<file path="config.mk">
export PLATFORM = asap7
export DESIGN_NAME = uart_tx_mmio
export DESIGN_NICKNAME = d
export VERILOG_FILES = /design/src/rtl/uart_pkg.sv /design/src/rtl/sync_fifo.sv /design/src/rtl/uart_tx_mmio.sv
export SDC_FILE = /design/constraint.sdc
export NUM_CORES = 1
export LEC_CHECK = 0
export ABC_AREA = 1
export BUFFER_PORTS_ARGS = -buffer_cell BUFx4_ASAP7_75t_R
export CORE_MARGIN = 1
export CORE_UTILIZATION = 50
export CORNER = TC
export DETAILED_ROUTE_END_ITERATION = 8
export PLACE_DENSITY = 0.8
export SLEW_MARGIN = 20
export SYNTH_ARGS = -nofsm -noshare
export SYNTH_HDL_FRONTEND = slang
export SYNTH_SLANG_ARGS = --single-unit
</file>
<file path="constraint.sdc">
# times in ps, capacitances in fF
create_clock -name clk -period 360 [get_ports clk]
set_input_delay 36 -clock clk [delete_from_list [all_inputs] [get_ports clk]]
set_output_delay 36 -clock clk [all_outputs]
set_load 2 [all_outputs]
</file>
<file path="src/rtl/uart_pkg.sv">
// Shared types and register map for the memory-mapped UART transmitter.
package uart_pkg;

    typedef enum logic [1:0] {
        IDLE,
        START,
        DATA,
        STOP
    } uart_state_t;

    localparam logic [31:0] TXDATA_OFS = 32'd0;
    localparam logic [31:0] STATUS_OFS = 32'd4;

    localparam int BUSY_BIT  = 0;
    localparam int FULL_BIT  = 1;
    localparam int OVF_BIT   = 2;
    localparam int COUNT_LSB = 8;

endpackage

</file>
<file path="src/rtl/sync_fifo.sv">
// Small first-word-fallthrough FIFO; pointers wrap modulo DEPTH, which need not be a power of two.
module sync_fifo #(
    parameter int WIDTH = 8,
    parameter int DEPTH = 4,
    localparam int CNT_W = $clog2(DEPTH + 1)
) (
    input  logic             clk,
    input  logic             n_reset,
    input  logic             push,
    input  logic [WIDTH-1:0] din,
    input  logic             pop,
    output logic [WIDTH-1:0] dout,
    output logic [CNT_W-1:0] count,
    output logic             full,
    output logic             empty
);

    localparam int PTR_W = $clog2(DEPTH);

    logic [WIDTH-1:0] mem_q [DEPTH];
    logic [PTR_W-1:0] wr_ptr_q, wr_ptr_d;
    logic [PTR_W-1:0] rd_ptr_q, rd_ptr_d;
    logic [CNT_W-1:0] count_q, count_d;
    logic             do_push;
    logic             do_pop;

    function automatic logic [PTR_W-1:0] ptr_inc(input logic [PTR_W-1:0] p);
        return (p == PTR_W'(DEPTH - 1)) ? '0 : p + 1'b1;
    endfunction

    assign full  = (count_q == CNT_W'(DEPTH));
    assign empty = (count_q == '0);
    assign count = count_q;
    assign dout  = mem_q[rd_ptr_q];

    always_comb begin
        do_push  = push && !full;
        do_pop   = pop && !empty;
        wr_ptr_d = do_push ? ptr_inc(wr_ptr_q) : wr_ptr_q;
        rd_ptr_d = do_pop ? ptr_inc(rd_ptr_q) : rd_ptr_q;
        case ({do_push, do_pop})
            2'b10:   count_d = count_q + 1'b1;
            2'b01:   count_d = count_q - 1'b1;
            default: count_d = count_q;
        endcase
    end

    always_ff @(posedge clk or negedge n_reset) begin
        if (!n_reset) begin
            wr_ptr_q <= '0;
            rd_ptr_q <= '0;
            count_q  <= '0;
        end else begin
            wr_ptr_q <= wr_ptr_d;
            rd_ptr_q <= rd_ptr_d;
            count_q  <= count_d;
        end
    end

    // Storage carries no reset; only entries between the pointers are ever observed.
    always_ff @(posedge clk) begin
        if (do_push) begin
            mem_q[wr_ptr_q] <= din;
        end
    end

endmodule

</file>
<file path="src/rtl/uart_tx_mmio.sv">
// Memory-mapped 8N1 UART transmitter: TXDATA pushes into a FIFO, STATUS reports busy/full/overflow/count.
module uart_tx_mmio
    import uart_pkg::*;
#(
    parameter logic [31:0] BASE_ADDR    = 32'h0000_1000,
    parameter int          CLKS_PER_BIT = 16,
    parameter int          FIFO_DEPTH   = 4
) (
    input  logic        clk,
    input  logic        n_reset,
    input  logic [31:0] addr,
    input  logic [31:0] din,
    input  logic        we,
    output logic [31:0] dout,
    output logic        tx
);

    localparam int CNT_W  = $clog2(FIFO_DEPTH + 1);
    localparam int BAUD_W = $clog2(CLKS_PER_BIT);

    uart_state_t       state_q, state_d;
    logic [7:0]        shift_q, shift_d;
    logic [2:0]        bit_idx_q, bit_idx_d;
    logic [BAUD_W-1:0] baud_q, baud_d;
    logic              tx_q, tx_d;
    logic              ovf_q, ovf_d;

    logic              wr_txdata;
    logic              wr_status;
    logic              fifo_pop;
    logic [7:0]        fifo_dout;
    logic [CNT_W-1:0]  fifo_count;
    logic              fifo_full;
    logic              fifo_empty;
    logic              baud_wrap;
    logic              busy;
    logic              unused_din_hi;

    assign unused_din_hi = ^din[31:8];

    assign wr_txdata = we && (addr == BASE_ADDR + TXDATA_OFS);
    assign wr_status = we && (addr == BASE_ADDR + STATUS_OFS);

    sync_fifo #(
        .WIDTH (8),
        .DEPTH (FIFO_DEPTH)
    ) u_fifo (
        .clk     (clk),
        .n_reset (n_reset),
        .push    (wr_txdata),
        .din     (din[7:0]),
        .pop     (fifo_pop),
        .dout    (fifo_dout),
        .count   (fifo_count),
        .full    (fifo_full),
        .empty   (fifo_empty)
    );

    assign baud_wrap = (baud_q == BAUD_W'(CLKS_PER_BIT - 1));
    assign busy      = (state_q != IDLE) || (fifo_count != '0);
    assign tx        = tx_q;

    always_comb begin
        dout = '0;
        if (addr == BASE_ADDR + STATUS_OFS) begin
            dout[BUSY_BIT]          = busy;
            dout[FULL_BIT]          = fifo_full;
            dout[OVF_BIT]           = ovf_q;
            dout[COUNT_LSB +: 8]    = 8'(fifo_count);
        end
    end

    always_comb begin
        // Fullness is the pre-edge view, so a concurrent pop never rescues a dropped byte.
        ovf_d = ovf_q;
        if (wr_status) begin
            ovf_d = 1'b0;
        end else if (wr_txdata && fifo_full) begin
            ovf_d = 1'b1;
        end
    end

    always_comb begin
        state_d   = state_q;
        shift_d   = shift_q;
        bit_idx_d = bit_idx_q;
        baud_d    = baud_q;
        tx_d      = tx_q;
        fifo_pop  = 1'b0;
        case (state_q)
            IDLE: begin
                tx_d = 1'b1;
                if (!fifo_empty) begin
                    fifo_pop = 1'b1;
                    shift_d  = fifo_dout;
                    baud_d   = '0;
                    state_d  = START;
                    tx_d     = 1'b0;
                end
            end
            START: begin
                if (baud_wrap) begin
                    baud_d    = '0;
                    bit_idx_d = '0;
                    state_d   = DATA;
                    tx_d      = shift_q[0];
                end else begin
                    baud_d = baud_q + 1'b1;
                end
            end
            DATA: begin
                if (baud_wrap) begin
                    baud_d = '0;
                    if (bit_idx_q == 3'd7) begin
                        state_d = STOP;
                        tx_d    = 1'b1;
                    end else begin
                        bit_idx_d = bit_idx_q + 1'b1;
                        shift_d   = shift_q >> 1;
                        tx_d      = shift_q[1];
                    end
                end else begin
                    baud_d = baud_q + 1'b1;
                end
            end
            STOP: begin
                if (baud_wrap) begin
                    baud_d = '0;
                    // Back-to-back frames: the next start bit follows the stop bit directly.
                    if (!fifo_empty) begin
                        fifo_pop = 1'b1;
                        shift_d  = fifo_dout;
                        state_d  = START;
                        tx_d     = 1'b0;
                    end else begin
                        state_d = IDLE;
                        tx_d    = 1'b1;
                    end
                end else begin
                    baud_d = baud_q + 1'b1;
                end
            end
            default: begin
                state_d = IDLE;
                tx_d    = 1'b1;
            end
        endcase
    end

    always_ff @(posedge clk or negedge n_reset) begin
        if (!n_reset) begin
            state_q   <= IDLE;
            shift_q   <= '0;
            bit_idx_q <= '0;
            baud_q    <= '0;
            tx_q      <= 1'b1;
            ovf_q     <= 1'b0;
        end else begin
            state_q   <= state_d;
            shift_q   <= shift_d;
            bit_idx_q <= bit_idx_d;
            baud_q    <= baud_d;
            tx_q      <= tx_d;
            ovf_q     <= ovf_d;
        end
    end

endmodule

</file>
### Word-level counts from Yosys, hierarchy flattened

Memories as Yosys holds them, arrays and structs flattened.
Index checks and enable logic that the tools add are counted.

| storage, ports and cells | value |
|---|---|
| memories kept | 1 |
| memory bits (writable) | 32 |
| register bits | 26 |

Memories:

| memory | depth | bits a word | rd ports | clocked after memory_dff | wr ports | RTL line | RTL |
|---|---|---|---|---|---|---|---|
| u_fifo.mem_q | 4 | 8 | 1 | 0 | 1 | sync_fifo.sv:20 | `logic [WIDTH-1:0] mem_q [DEPTH];` |

| cells by class | value |
|---|---|
| reduce and logical (&&, ||, !) cells | 21 |
| multiplexer cells | 37 |
| add/subtract/negate cells | 6 |
| equality and inequality tests | 18 |

Operator list:

| operator | count |
|---|---|
| $eq A32 B13 Y1 const B | 2 |
| $mux W8 | 4 |
| $pmux W8 S3 | 1 |
| $mux W3 | 5 |
| $mux W2 | 7 |
| $mux W1 | 12 |
| $ne A2 B2 Y1 const B | 6 |
| $pmux W3 S2 | 2 |
| $eq A2 B2 Y1 const B | 5 |
| $mux W4 | 2 |
| $pmux W2 S4 | 1 |
| $pmux W4 S2 | 1 |
| $reduce_and A4 Y1 | 2 |
| $reduce_bool A2 Y1 | 4 |
| $add A3 B1 Y3 const B | 2 |
| $eq A3 B3 Y1 const B | 2 |
| $reduce_bool A3 Y1 | 2 |
| $logic_and A1 B1 Y1 | 5 |
| $reduce_and A5 Y1 | 1 |
| $add A2 B1 Y2 const B | 2 |
| $add A4 B1 Y4 const B | 1 |
| $eq A2 B1 Y1 const B | 2 |
| $eq A4 B4 Y1 const B | 1 |
| $pmux W1 S4 | 1 |
| 8 further kinds | 9 |

### Logic depth before layout (Yosys ltp)

Gate-level depths: netlist (run 1).

| logic depth | value |
|---|---|
| word-level depth | 7 |
| mapped depth | 12 |
| gate-level depth less buffers | 10 |

### By module

From an unflattened synthesis (run 1), not the netlist that was laid out.

| second synthesis, totals | value |
|---|---|
| cells, all modules | 397 |
| area total of the unflattened synthesis | 50.666 um^2 |

By module, submodules not included:

| module | cells each | area each (um^2) | instances |
|---|---|---|---|
| sync_fifo | 199 | 27.789 | 1 |
| uart_tx_mmio | 198 | 22.876 | 1 |

### Worst setup path after synthesis (run 1)

Ideal clock, no wire load.

| timing path | value |
|---|---|
| path kind | register to register |
| from | reg state_q[0] |
| to | reg shift_q[6] |
| library setup time | 18.7 ps |
| arrival | 267.2 ps |
| required time | 341.3 ps |
| cell stages (with the launch flop) | 11 |
| path slack | 74.1 ps |
| cells stage by stage | DFFASRHQNx1 -> INVx2 -> NAND2x1 -> NAND2x1 -> NOR2x2 -> INVx1 -> OA21x2 -> NOR2x2 -> BUFx4f -> NOR2x1 -> AO21x2 |

| on the way | value |
|---|---|
| cells in the longest elaborated chain, start to end | 3 |

RTL lines:

| what | RTL line | RTL |
|---|---|---|
| from (decl) | uart_tx_mmio.sv:21 | `uart_state_t state_q, state_d;` |
| from (signal assigned) | uart_tx_mmio.sv:159 | `state_q <= state_d;` |
| $eq A2 B2 Y1 / $logic_not A2 Y1 (equally long branches) | uart_tx_mmio.sv:90 | `case (state_q)` |
| $ne A2 B2 Y1 (no source line) / $reduce_bool A3 Y1 (equally long branches) | - |  |
| $reduce_and A4 Y1 (no source line) | - |  |
| to (signal assigned) | uart_tx_mmio.sv:160 | `shift_q <= shift_d;` |
| to (decl) | uart_tx_mmio.sv:22 | `logic [7:0] shift_q, shift_d;` |

Parallel ways exist; a longest one is shown, timed or not.
A chain may end at the register's enable or synchronous reset.

### Worst setup path in the final report (run 1)

| timing path | value |
|---|---|
| from | reg u_fifo.count_q[1], in the netlist u_fifo.count[1] |
| to | out dout[0] |

| on the way | value |
|---|---|
| cells in the longest elaborated chain, start to end | 3 |

RTL lines:

| what | RTL line | RTL |
|---|---|---|
| from (decl) | sync_fifo.sv:23 | `logic [CNT_W-1:0] count_q, count_d;` |
| from (signal assigned) | sync_fifo.sv:56 | `count_q <= count_d;` |
| $reduce_bool A3 Y1 | uart_tx_mmio.sv:60 | `assign busy = (state_q != IDLE) \|\| (fifo_count != '0);` |
| $logic_or A1 B1 Y1 | uart_tx_mmio.sv:60 |  |
| $mux W3 | uart_tx_mmio.sv:65 | `if (addr == BASE_ADDR + STATUS_OFS) begin` |
| to (decl) | uart_tx_mmio.sv:14 | `output logic [31:0] dout,` |

No other way between the ends.

==> results.json, run 1 <==
{
  "r2r_slack_ps": 38,
  "cp_slowest_stage_delay_ps": 80,
  "powerDensity_nw_per_um2": 10600,
  "synth-seq-cells": 58,
  "grt_pass1_vias": 3298,
  "vias_per_cell": 6.02,
  "vias": 3303,
  "cp_slowest_cell": "DFFASRHQNx1",
  "clock_latency_ps": 63,
  "grt_use_m4_pct": 2.78,
  "r2r_cells": 7,
  "grt-ovfl-total": 0,
  "cts_buffer_depth": 2,
  "critPathKind": "flip-flop to output pin",
  "power.switching_mw": 0.241,
  "post-place-ws_ps": 43.4,
  "cap_violations": 0,
  "fin_worst_skew_ps": 6.90,
  "synth_cells": 384,
  "pwr-share-clk_pct": 23.4,
  "hold_end": "u_fifo.mem_q[0][0]",
  "hold_buffers": 8,
  "drc": 0,
  "drt_wl_total_microns": 845,
  "yosys.area.top_type_share_pct": 19.4,
  "yosysWarnings": 1,
  "path_common_cell": "AND2x2",
  "cts.sinks": 58,
  "ctsResizeCount": 0,
  "cts-root-buf": "BUFx2",
  "design.core.area_sq_um": 100,
  "dr.pass1.iters": 3,
  "critPathArrivalTime_ps": 292,
  "hold_violations": 0,
  "path_clk_slew_ps": 32,
  "grt.m3_usage_pct": 14.9,
  "setup_viol": 0,
  "h-tree-depth": 3,
  "area_growth_pct": 16.7,
  "worst_setup_path_start_kind": "flip-flop",
  "dp_hpwl_microns": 645,
  "io_pins": 100,
  "layout_setup_ws_ps": 32.5,
  "drt_iter0_markers": 58,
  "reg2reg_from": "u_fifo.count[2]",
  "grt_max_degree": 26,
  "antenna_left": 0,
  "holdPathStages": 3,
  "crit_buf_inv": 2,
  "wire_per_inst_microns": 1.54,
  "seqPwrFrac_pct": 33.5,
  "portBuffers": 49,
  "status": "finished, final reports clean",
  "min-delay-start": "din[0]",
  "yosysTopAreaCell": "DFFASRHQNx1",
  "cts_buffers": 9,
  "die_y_microns": 12.1,
  "rows": 37,
  "synth.distinct_cells": 39,
  "slew_viol_final": 0,
  "dieArea_sq_um": 146,
  "worst_slew_pin_slew_ps": 161,
  "worst_slew_margin_rel_pct": 49.6,
  "m2_usage_pct": 14.8,
  "min_period_ps": 328,
  "synth.yosys.seq_area_share_pct": 37.7,
  "antenna_cells": 0,
  "grt_first_pass_wirelength_microns": 1420,
  "peakVddDrop_uv": 4400,
  "path_cells": "AND2x2 -> AND3x1 -> INVx1 -> AND2x2 -> BUFx4",
  "p_comb_share_pct": 43.1,
  "min_path_type": "input pin to flip-flop",
  "cts_tree": "done",
  "fmax_mhz": 3050,
  "cts_setup_buffers": 0,
  "drive_above_1_share_pct": 28.6,
  "place_congestion": 0.508,
  "top_usage_layer": "M3",
  "intPower_mw": 0.387,
  "critPathTopFamily": "simple AND/OR/NAND/NOR gates",
  "grt_usage_pct": 7.34,
  "yosys-top-cells-area": "DFFASRHQNx1 19%, DFFHQNx1 18%, OAI21x1 9.6%",
  "nets": 537,
  "initial_core_util_pct": 50.7,
  "period_share_pct": 91.0,
  "rsz0062_at_grt": "false",
  "syn_avg_cell_area_sq_um": 0.133,
  "crit_path_max_fanout": 5,
  "die_w_microns": 12.1,
  "p_leak_nw": 54.3,
  "fin_tns_setup_ps": 0,
  "syn_area_sq_um": 50.9,
  "timing.rr.end": "u_fifo.mem_q[1][4]",
  "required_ps": 324,
  "end_kind": "output pin",
  "sw_frac_of_total_pct": 38.3
}
[through the flow]
step	total power [mW]	cell area [sq um]	utilization, %	hold slack (ps)	instances
after floorplan	0.460	53.1	-	9.33	434
after global placement	0.481	56.9	56.7	50.5	521
after detailed placement	0.485	56.9	56.7	50.7	521
after CTS	0.628	59.1	58.9	1.04	545
after global routing	0.650	59.4	59.2	0.766	549
final	0.627	59.4	59.2	3.99	549
[logic make-up (layout without fill, tap and decap cells)]
logic type	Yosys count	in the layout	share of synthesized area (%)
simple gates	139	139	28.4
compound gates	105	105	21.3
buf+inv	74	115	10.5
flops	58	58	37.7
xor+xnor	6	6	1.92
other cells	2	52	0.172
[Yosys cell counts (all sizes together)]
library cell  number
AND2              13
AND3              10
AND4               2
AO21              50
AO32               3
AOI21              4
AOI22              2
BUF               40
DFFASRHQN         26
DFFHQN            32
INV               34
NAND2             62
NAND3              4
NOR2              43
NOR3               3
OA21               2
OA211              2
OAI21             42
OR3                2
TIEHI              1
TIELO              1
XOR2               6
[layout make-up]
class	count	area [sq um]
sequential	58	19.2
timing repair buffer	65	6.23
fill	534	40.9
multi-input combinational	250	26.3
tie	52	2.27
inverter	34	1.60
clock buffer	14	1.52
clock inverter	2	0.175
tap	74	2.16
[power groups by stage]
stage / Clock, mW / Combinational, mW / Sequential [mW]
floorplan: 0 / 0.246 / 0.214
global placement: 0 / 0.265 / 0.216
detailed placement: 0 / 0.268 / 0.217
CTS: 0.147 / 0.270 / 0.210
global route: 0.154 / 0.285 / 0.211
finish: 0.147 / 0.271 / 0.210
[placed cells by master, fill, tap and decap left out, types with 2 or more instances in the layout]
| cell type | n |
|---|---|
| AND2x2 | 10 |
| AND2x4 | 3 |
| AND3x1 | 7 |
| AND3x2 | 2 |
| AO21x1 | 48 |
| AO21x2 | 2 |
| AO32x1 | 3 |
| AOI21x1 | 4 |
| AOI22x1 | 2 |
| BUFx10 | 3 |
| BUFx2 | 22 |
| BUFx3 | 4 |
| BUFx4 | 49 |
| DFFASRHQNx1 | 26 |
| DFFHQNx1 | 32 |
| INVx1 | 29 |
| INVx2 | 3 |
| INVx3 | 2 |
| NAND2x1 | 50 |
| NAND2x2 | 12 |
| NAND3x1 | 3 |
| NOR2x1 | 35 |
| NOR2x2 | 8 |
| NOR3x1 | 2 |
| OA211x2 | 2 |
| OA21x2 | 2 |
| OAI21x1 | 42 |
| OR3x1 | 2 |
| TIEHIx1 | 26 |
| TIELOx1 | 26 |
| XOR2x2 | 5 |
[worst min-delay path: stages]
cell and delay [ps]:
BUFx4 25, NAND2x1 14, OAI21x1 8
[how the worst max path moves through the flow]
stage	startpoint	end	cells after the start
2_1_floorplan	state_q[0]	shift_q[6]	10
3_3_place_gp	u_fifo.count[2]	u_fifo.mem_q[1][4]	7
3_5_place_dp	u_fifo.count[2]	u_fifo.mem_q[1][4]	7
4_1_cts	u_fifo.count[1]	dout[0]	5
5_1_grt	u_fifo.count[1]	dout[0]	5
6_report	u_fifo.count[1]	dout[0]	5
[state kept, by name, indices dropped and copies added, names as in the netlist]
signal / cells
u_fifo.mem_q: 32
shift_q: 8
baud_q: 4
bit_idx_q: 3
u_fifo.count: 3
state_q: 2
u_fifo.rd_ptr_q: 2
u_fifo.wr_ptr_q: 2
ovf_q: 1
tx: 1
[per-layer routing]
metal,up-vias,part of all wire [%],wire length [microns]
M6,0,0,0
M3,175,51,428
M7,-,0,0
M5,0,6.3,53
M4,57,8.0,68
M1,1334,-,-
M2,1737,35,295
Note: power is estimated with default switching activity, not from simulation.
==> run 2, diff against run 1 <==
Settings changed: ABC_AREA 1 to 0, PLACE_DENSITY 0.8 to 0.81, REMOVE_ABC_BUFFERS set to 1.
==> results.json, run 2 <==
{
  "rows": 36,
  "worst_setup_path_start_kind": "flip-flop",
  "drt_wl_total_microns": 958,
  "slew_viol_final": 0,
  "cts_buffer_depth": 2,
  "top_register": "u_fifo.mem_q",
  "syn_avg_cell_area_sq_um": 0.126,
  "post-synth-top-count-cell": "INVx1",
  "worst_slew_margin_rel_pct": 62.8,
  "post-place-ws_ps": 45.4,
  "yosys-top-cells-area": "DFFASRHQNx1 20%, DFFHQNx1 18%, AOI21x1 7.9%",
  "drt_iter0_markers": 63,
  "nets": 539,
  "crit_path_end": "dout[1]",
  "r2r_cells": 5,
  "cts_setup_buffers": 0,
  "cp_slowest_stage_delay_ps": 93,
  "final_common_cell": "BUFx4",
  "antenna_left": 0,
  "p_leak_nw": 53.5,
  "syn_area_sq_um": 50.5,
  "die_w_microns": 12.0,
  "portBuffers": 49,
  "cts_buffers": 9,
  "fmax_mhz": 2890,
  "status": "finished, final reports clean",
  "fin_worst_skew_ps": 7.12,
  "finalPower_mw": 0.361,
  "path_clk_slew_ps": 37,
  "final_cell_mix": "49 x BUFx4, 47 x INVx1, 34 x AOI21x1",
  "synth.yosys.seq_area_share_pct": 38.0,
  "cts-root-buf": "BUFx2",
  "stdcell_count": 549,
  "initial_core_util_pct": 52.0,
  "reg2reg_from": "baud_q[0]",
  "rsz0062_at_grt": "false",
  "min_path_type": "input pin to flip-flop",
  "cts.sinks": 58,
  "area_growth_pct": 16.4,
  "clock_latency_ps": 65,
  "yosysWarnings": 1,
  "grt_first_pass_wirelength_microns": 1610,
  "peakVddDrop_uv": 3300,
  "cts_tree": "done",
  "hold_violations": 0,
  "place_congestion": 0.538,
  "yosys.area.top_type_share_pct": 19.5,
  "setup_viol": 0,
  "drc": 0,
  "drive_above_1_share_pct": 26.6,
  "critPathKind": "flip-flop to output pin",
  "dp.cells": 530,
  "ctsResizeCount": 0,
  "grt_usage_pct": 8.21,
  "fin_util_pct": 60.5,
  "crit_start": "u_fifo.count[0]",
  "synth_async_sr_flop_share_pct": 44.8,
  "design.core.area_sq_um": 97.1,
  "die_y_microns": 12.0,
  "largest_reg_flops": 32,
  "vias_per_cell": 6.95,
  "grt-ovfl-total": 0,
  "powerDensity_nw_per_um2": 6140,
  "largest_registers": "u_fifo.mem_q (32), shift_q (8), baud_q (4)",
  "critPathArrivalTime_ps": 310,
  "dp_hpwl_microns": 729,
  "antenna_cells": 0,
  "layout_setup_ws_ps": 13.9,
  "dieArea_sq_um": 145,
  "h-tree-depth": 3,
  "cp_slowest_cell": "DFFASRHQNx1",
  "vias": 3816,
  "io_pins": 100,
  "synth_cells": 401,
  "min_period_ps": 346,
  "synth-seq-cells": 58,
  "wire_per_inst_microns": 1.74,
  "synthTopCellsByCount": "47 x INVx1, 46 x BUFx2, 34 x AOI21x1",
  "synth.distinct_cells": 32,
  "period_share_pct": 96.1,
  "path_cells": "NAND2x1 -> OR2x2 -> BUFx3 -> NOR2x1 -> BUFx4",
  "synth_ff_type": "DFFHQNx1",
  "r2r_slack_ps": 45,
  "grt_pass1_vias": 3640,
  "cap_violations": 0,
  "dr.pass1.iters": 3,
  "required_ps": 324,
  "end_kind": "output pin",
  "timing.rr.end": "shift_q[4]",
  "crit_path_max_fanout": 35,
  "worst_slew_pin_slew_ps": 119,
  "fin_tns_setup_ps": 0,
  "grt_max_degree": 36,
  "yosysTopAreaCell": "DFFASRHQNx1"
}
## run 2: changes by cell type after synthesis, sizes merged, moves of 28 or more
| cell | change |
|---|---|
| OAI21 | -35 |
| AOI21 | +30 |
| NOR2 | -28 |
| NAND2 | -41 |
| AO21 | -33 |
| AND4 | +31 |
## run 2: worst max-delay path: cells and delay by family, from the launching register on
kind | cells | cell delay, ps
flops | 1 | 93
simple gates | 3 | 78
buf+inv | 2 | 76
## run 2: layout make-up
class / instances / area, sq um
Inverter: 47 / 2.06
Sequential cell: 58 / 19.2
Multi-Input combinational cell: 244 / 25.2
Clock inverter: 5 / 0.481
Clock buffer: 11 / 1.53
Tie cell: 52 / 2.27
Timing Repair Buffer: 60 / 5.92
Tap cell: 72 / 2.10
Fill cell: 522 / 38.3
## run 2: how the worst min path moves through the flow
stage                end  cells past startpoint  slack (ps)    start
2_1_floorplan         tx                      0           9  n_reset
3_3_place_gp   baud_q[2]                      1          50  n_reset
3_5_place_dp   baud_q[2]                      1          51  n_reset
4_1_cts            ovf_q                      3           1       we
5_1_grt            ovf_q                      3           5  addr[2]
6_report           ovf_q                      3           8  addr[2]
## run 2: metrics by stage
step / hold slack [ps] / area (sq um)
3_5_place_dp: 51.1 / 56.5
5_1_grt: 4.94 / 58.8
2_1_floorplan: 9.33 / 48.7
6_report: 7.63 / 58.8
3_3_place_gp: 50.4 / 56.5
4_1_cts: 1.04 / 58.7
## run 2: per-layer routing
metal	wire (microns)	up-vias	global-route usage (%)
M3	458	210	15.4
M7	0	-	0
M1	-	1483	-
M6	0	0	0
M4	76	71	2.36
M5	65	0	4.35
M2	359	2052	18.3
## run 2: cells by family (layout without fill, tap and decap cells)
kind of cell / count (synthesis) / in the layout / synth area share, %
and+or+nand+nor: 146 / 146 / 27.4
buffers and inverters: 97 / 123 / 11.9
AOI/OAI and AO/OA: 91 / 91 / 20.3
DFF: 58 / 58 / 38.0
xor gates and xnor gates: 7 / 7 / 2.22
other: 2 / 52 / 0.173
## run 2: power breakdown
| part | internal, mW | leakage, nW | switching (mW) | total [mW] |
|---|---|---|---|---|
| sequential | 0.163 | 11.3 | 0.000000000719 | 0.163 |
| combinational | 0.0122 | 39.5 | 0.0143 | 0.0266 |
| clock | 0.0879 | 2.63 | 0.0837 | 0.172 |
## run 2: timing repair
item | in CTS | in global routing
hold buffers | 2 | 1
setup endpoints to repair | 0 | 0
endpoints found under the hold margin | 26 | 1
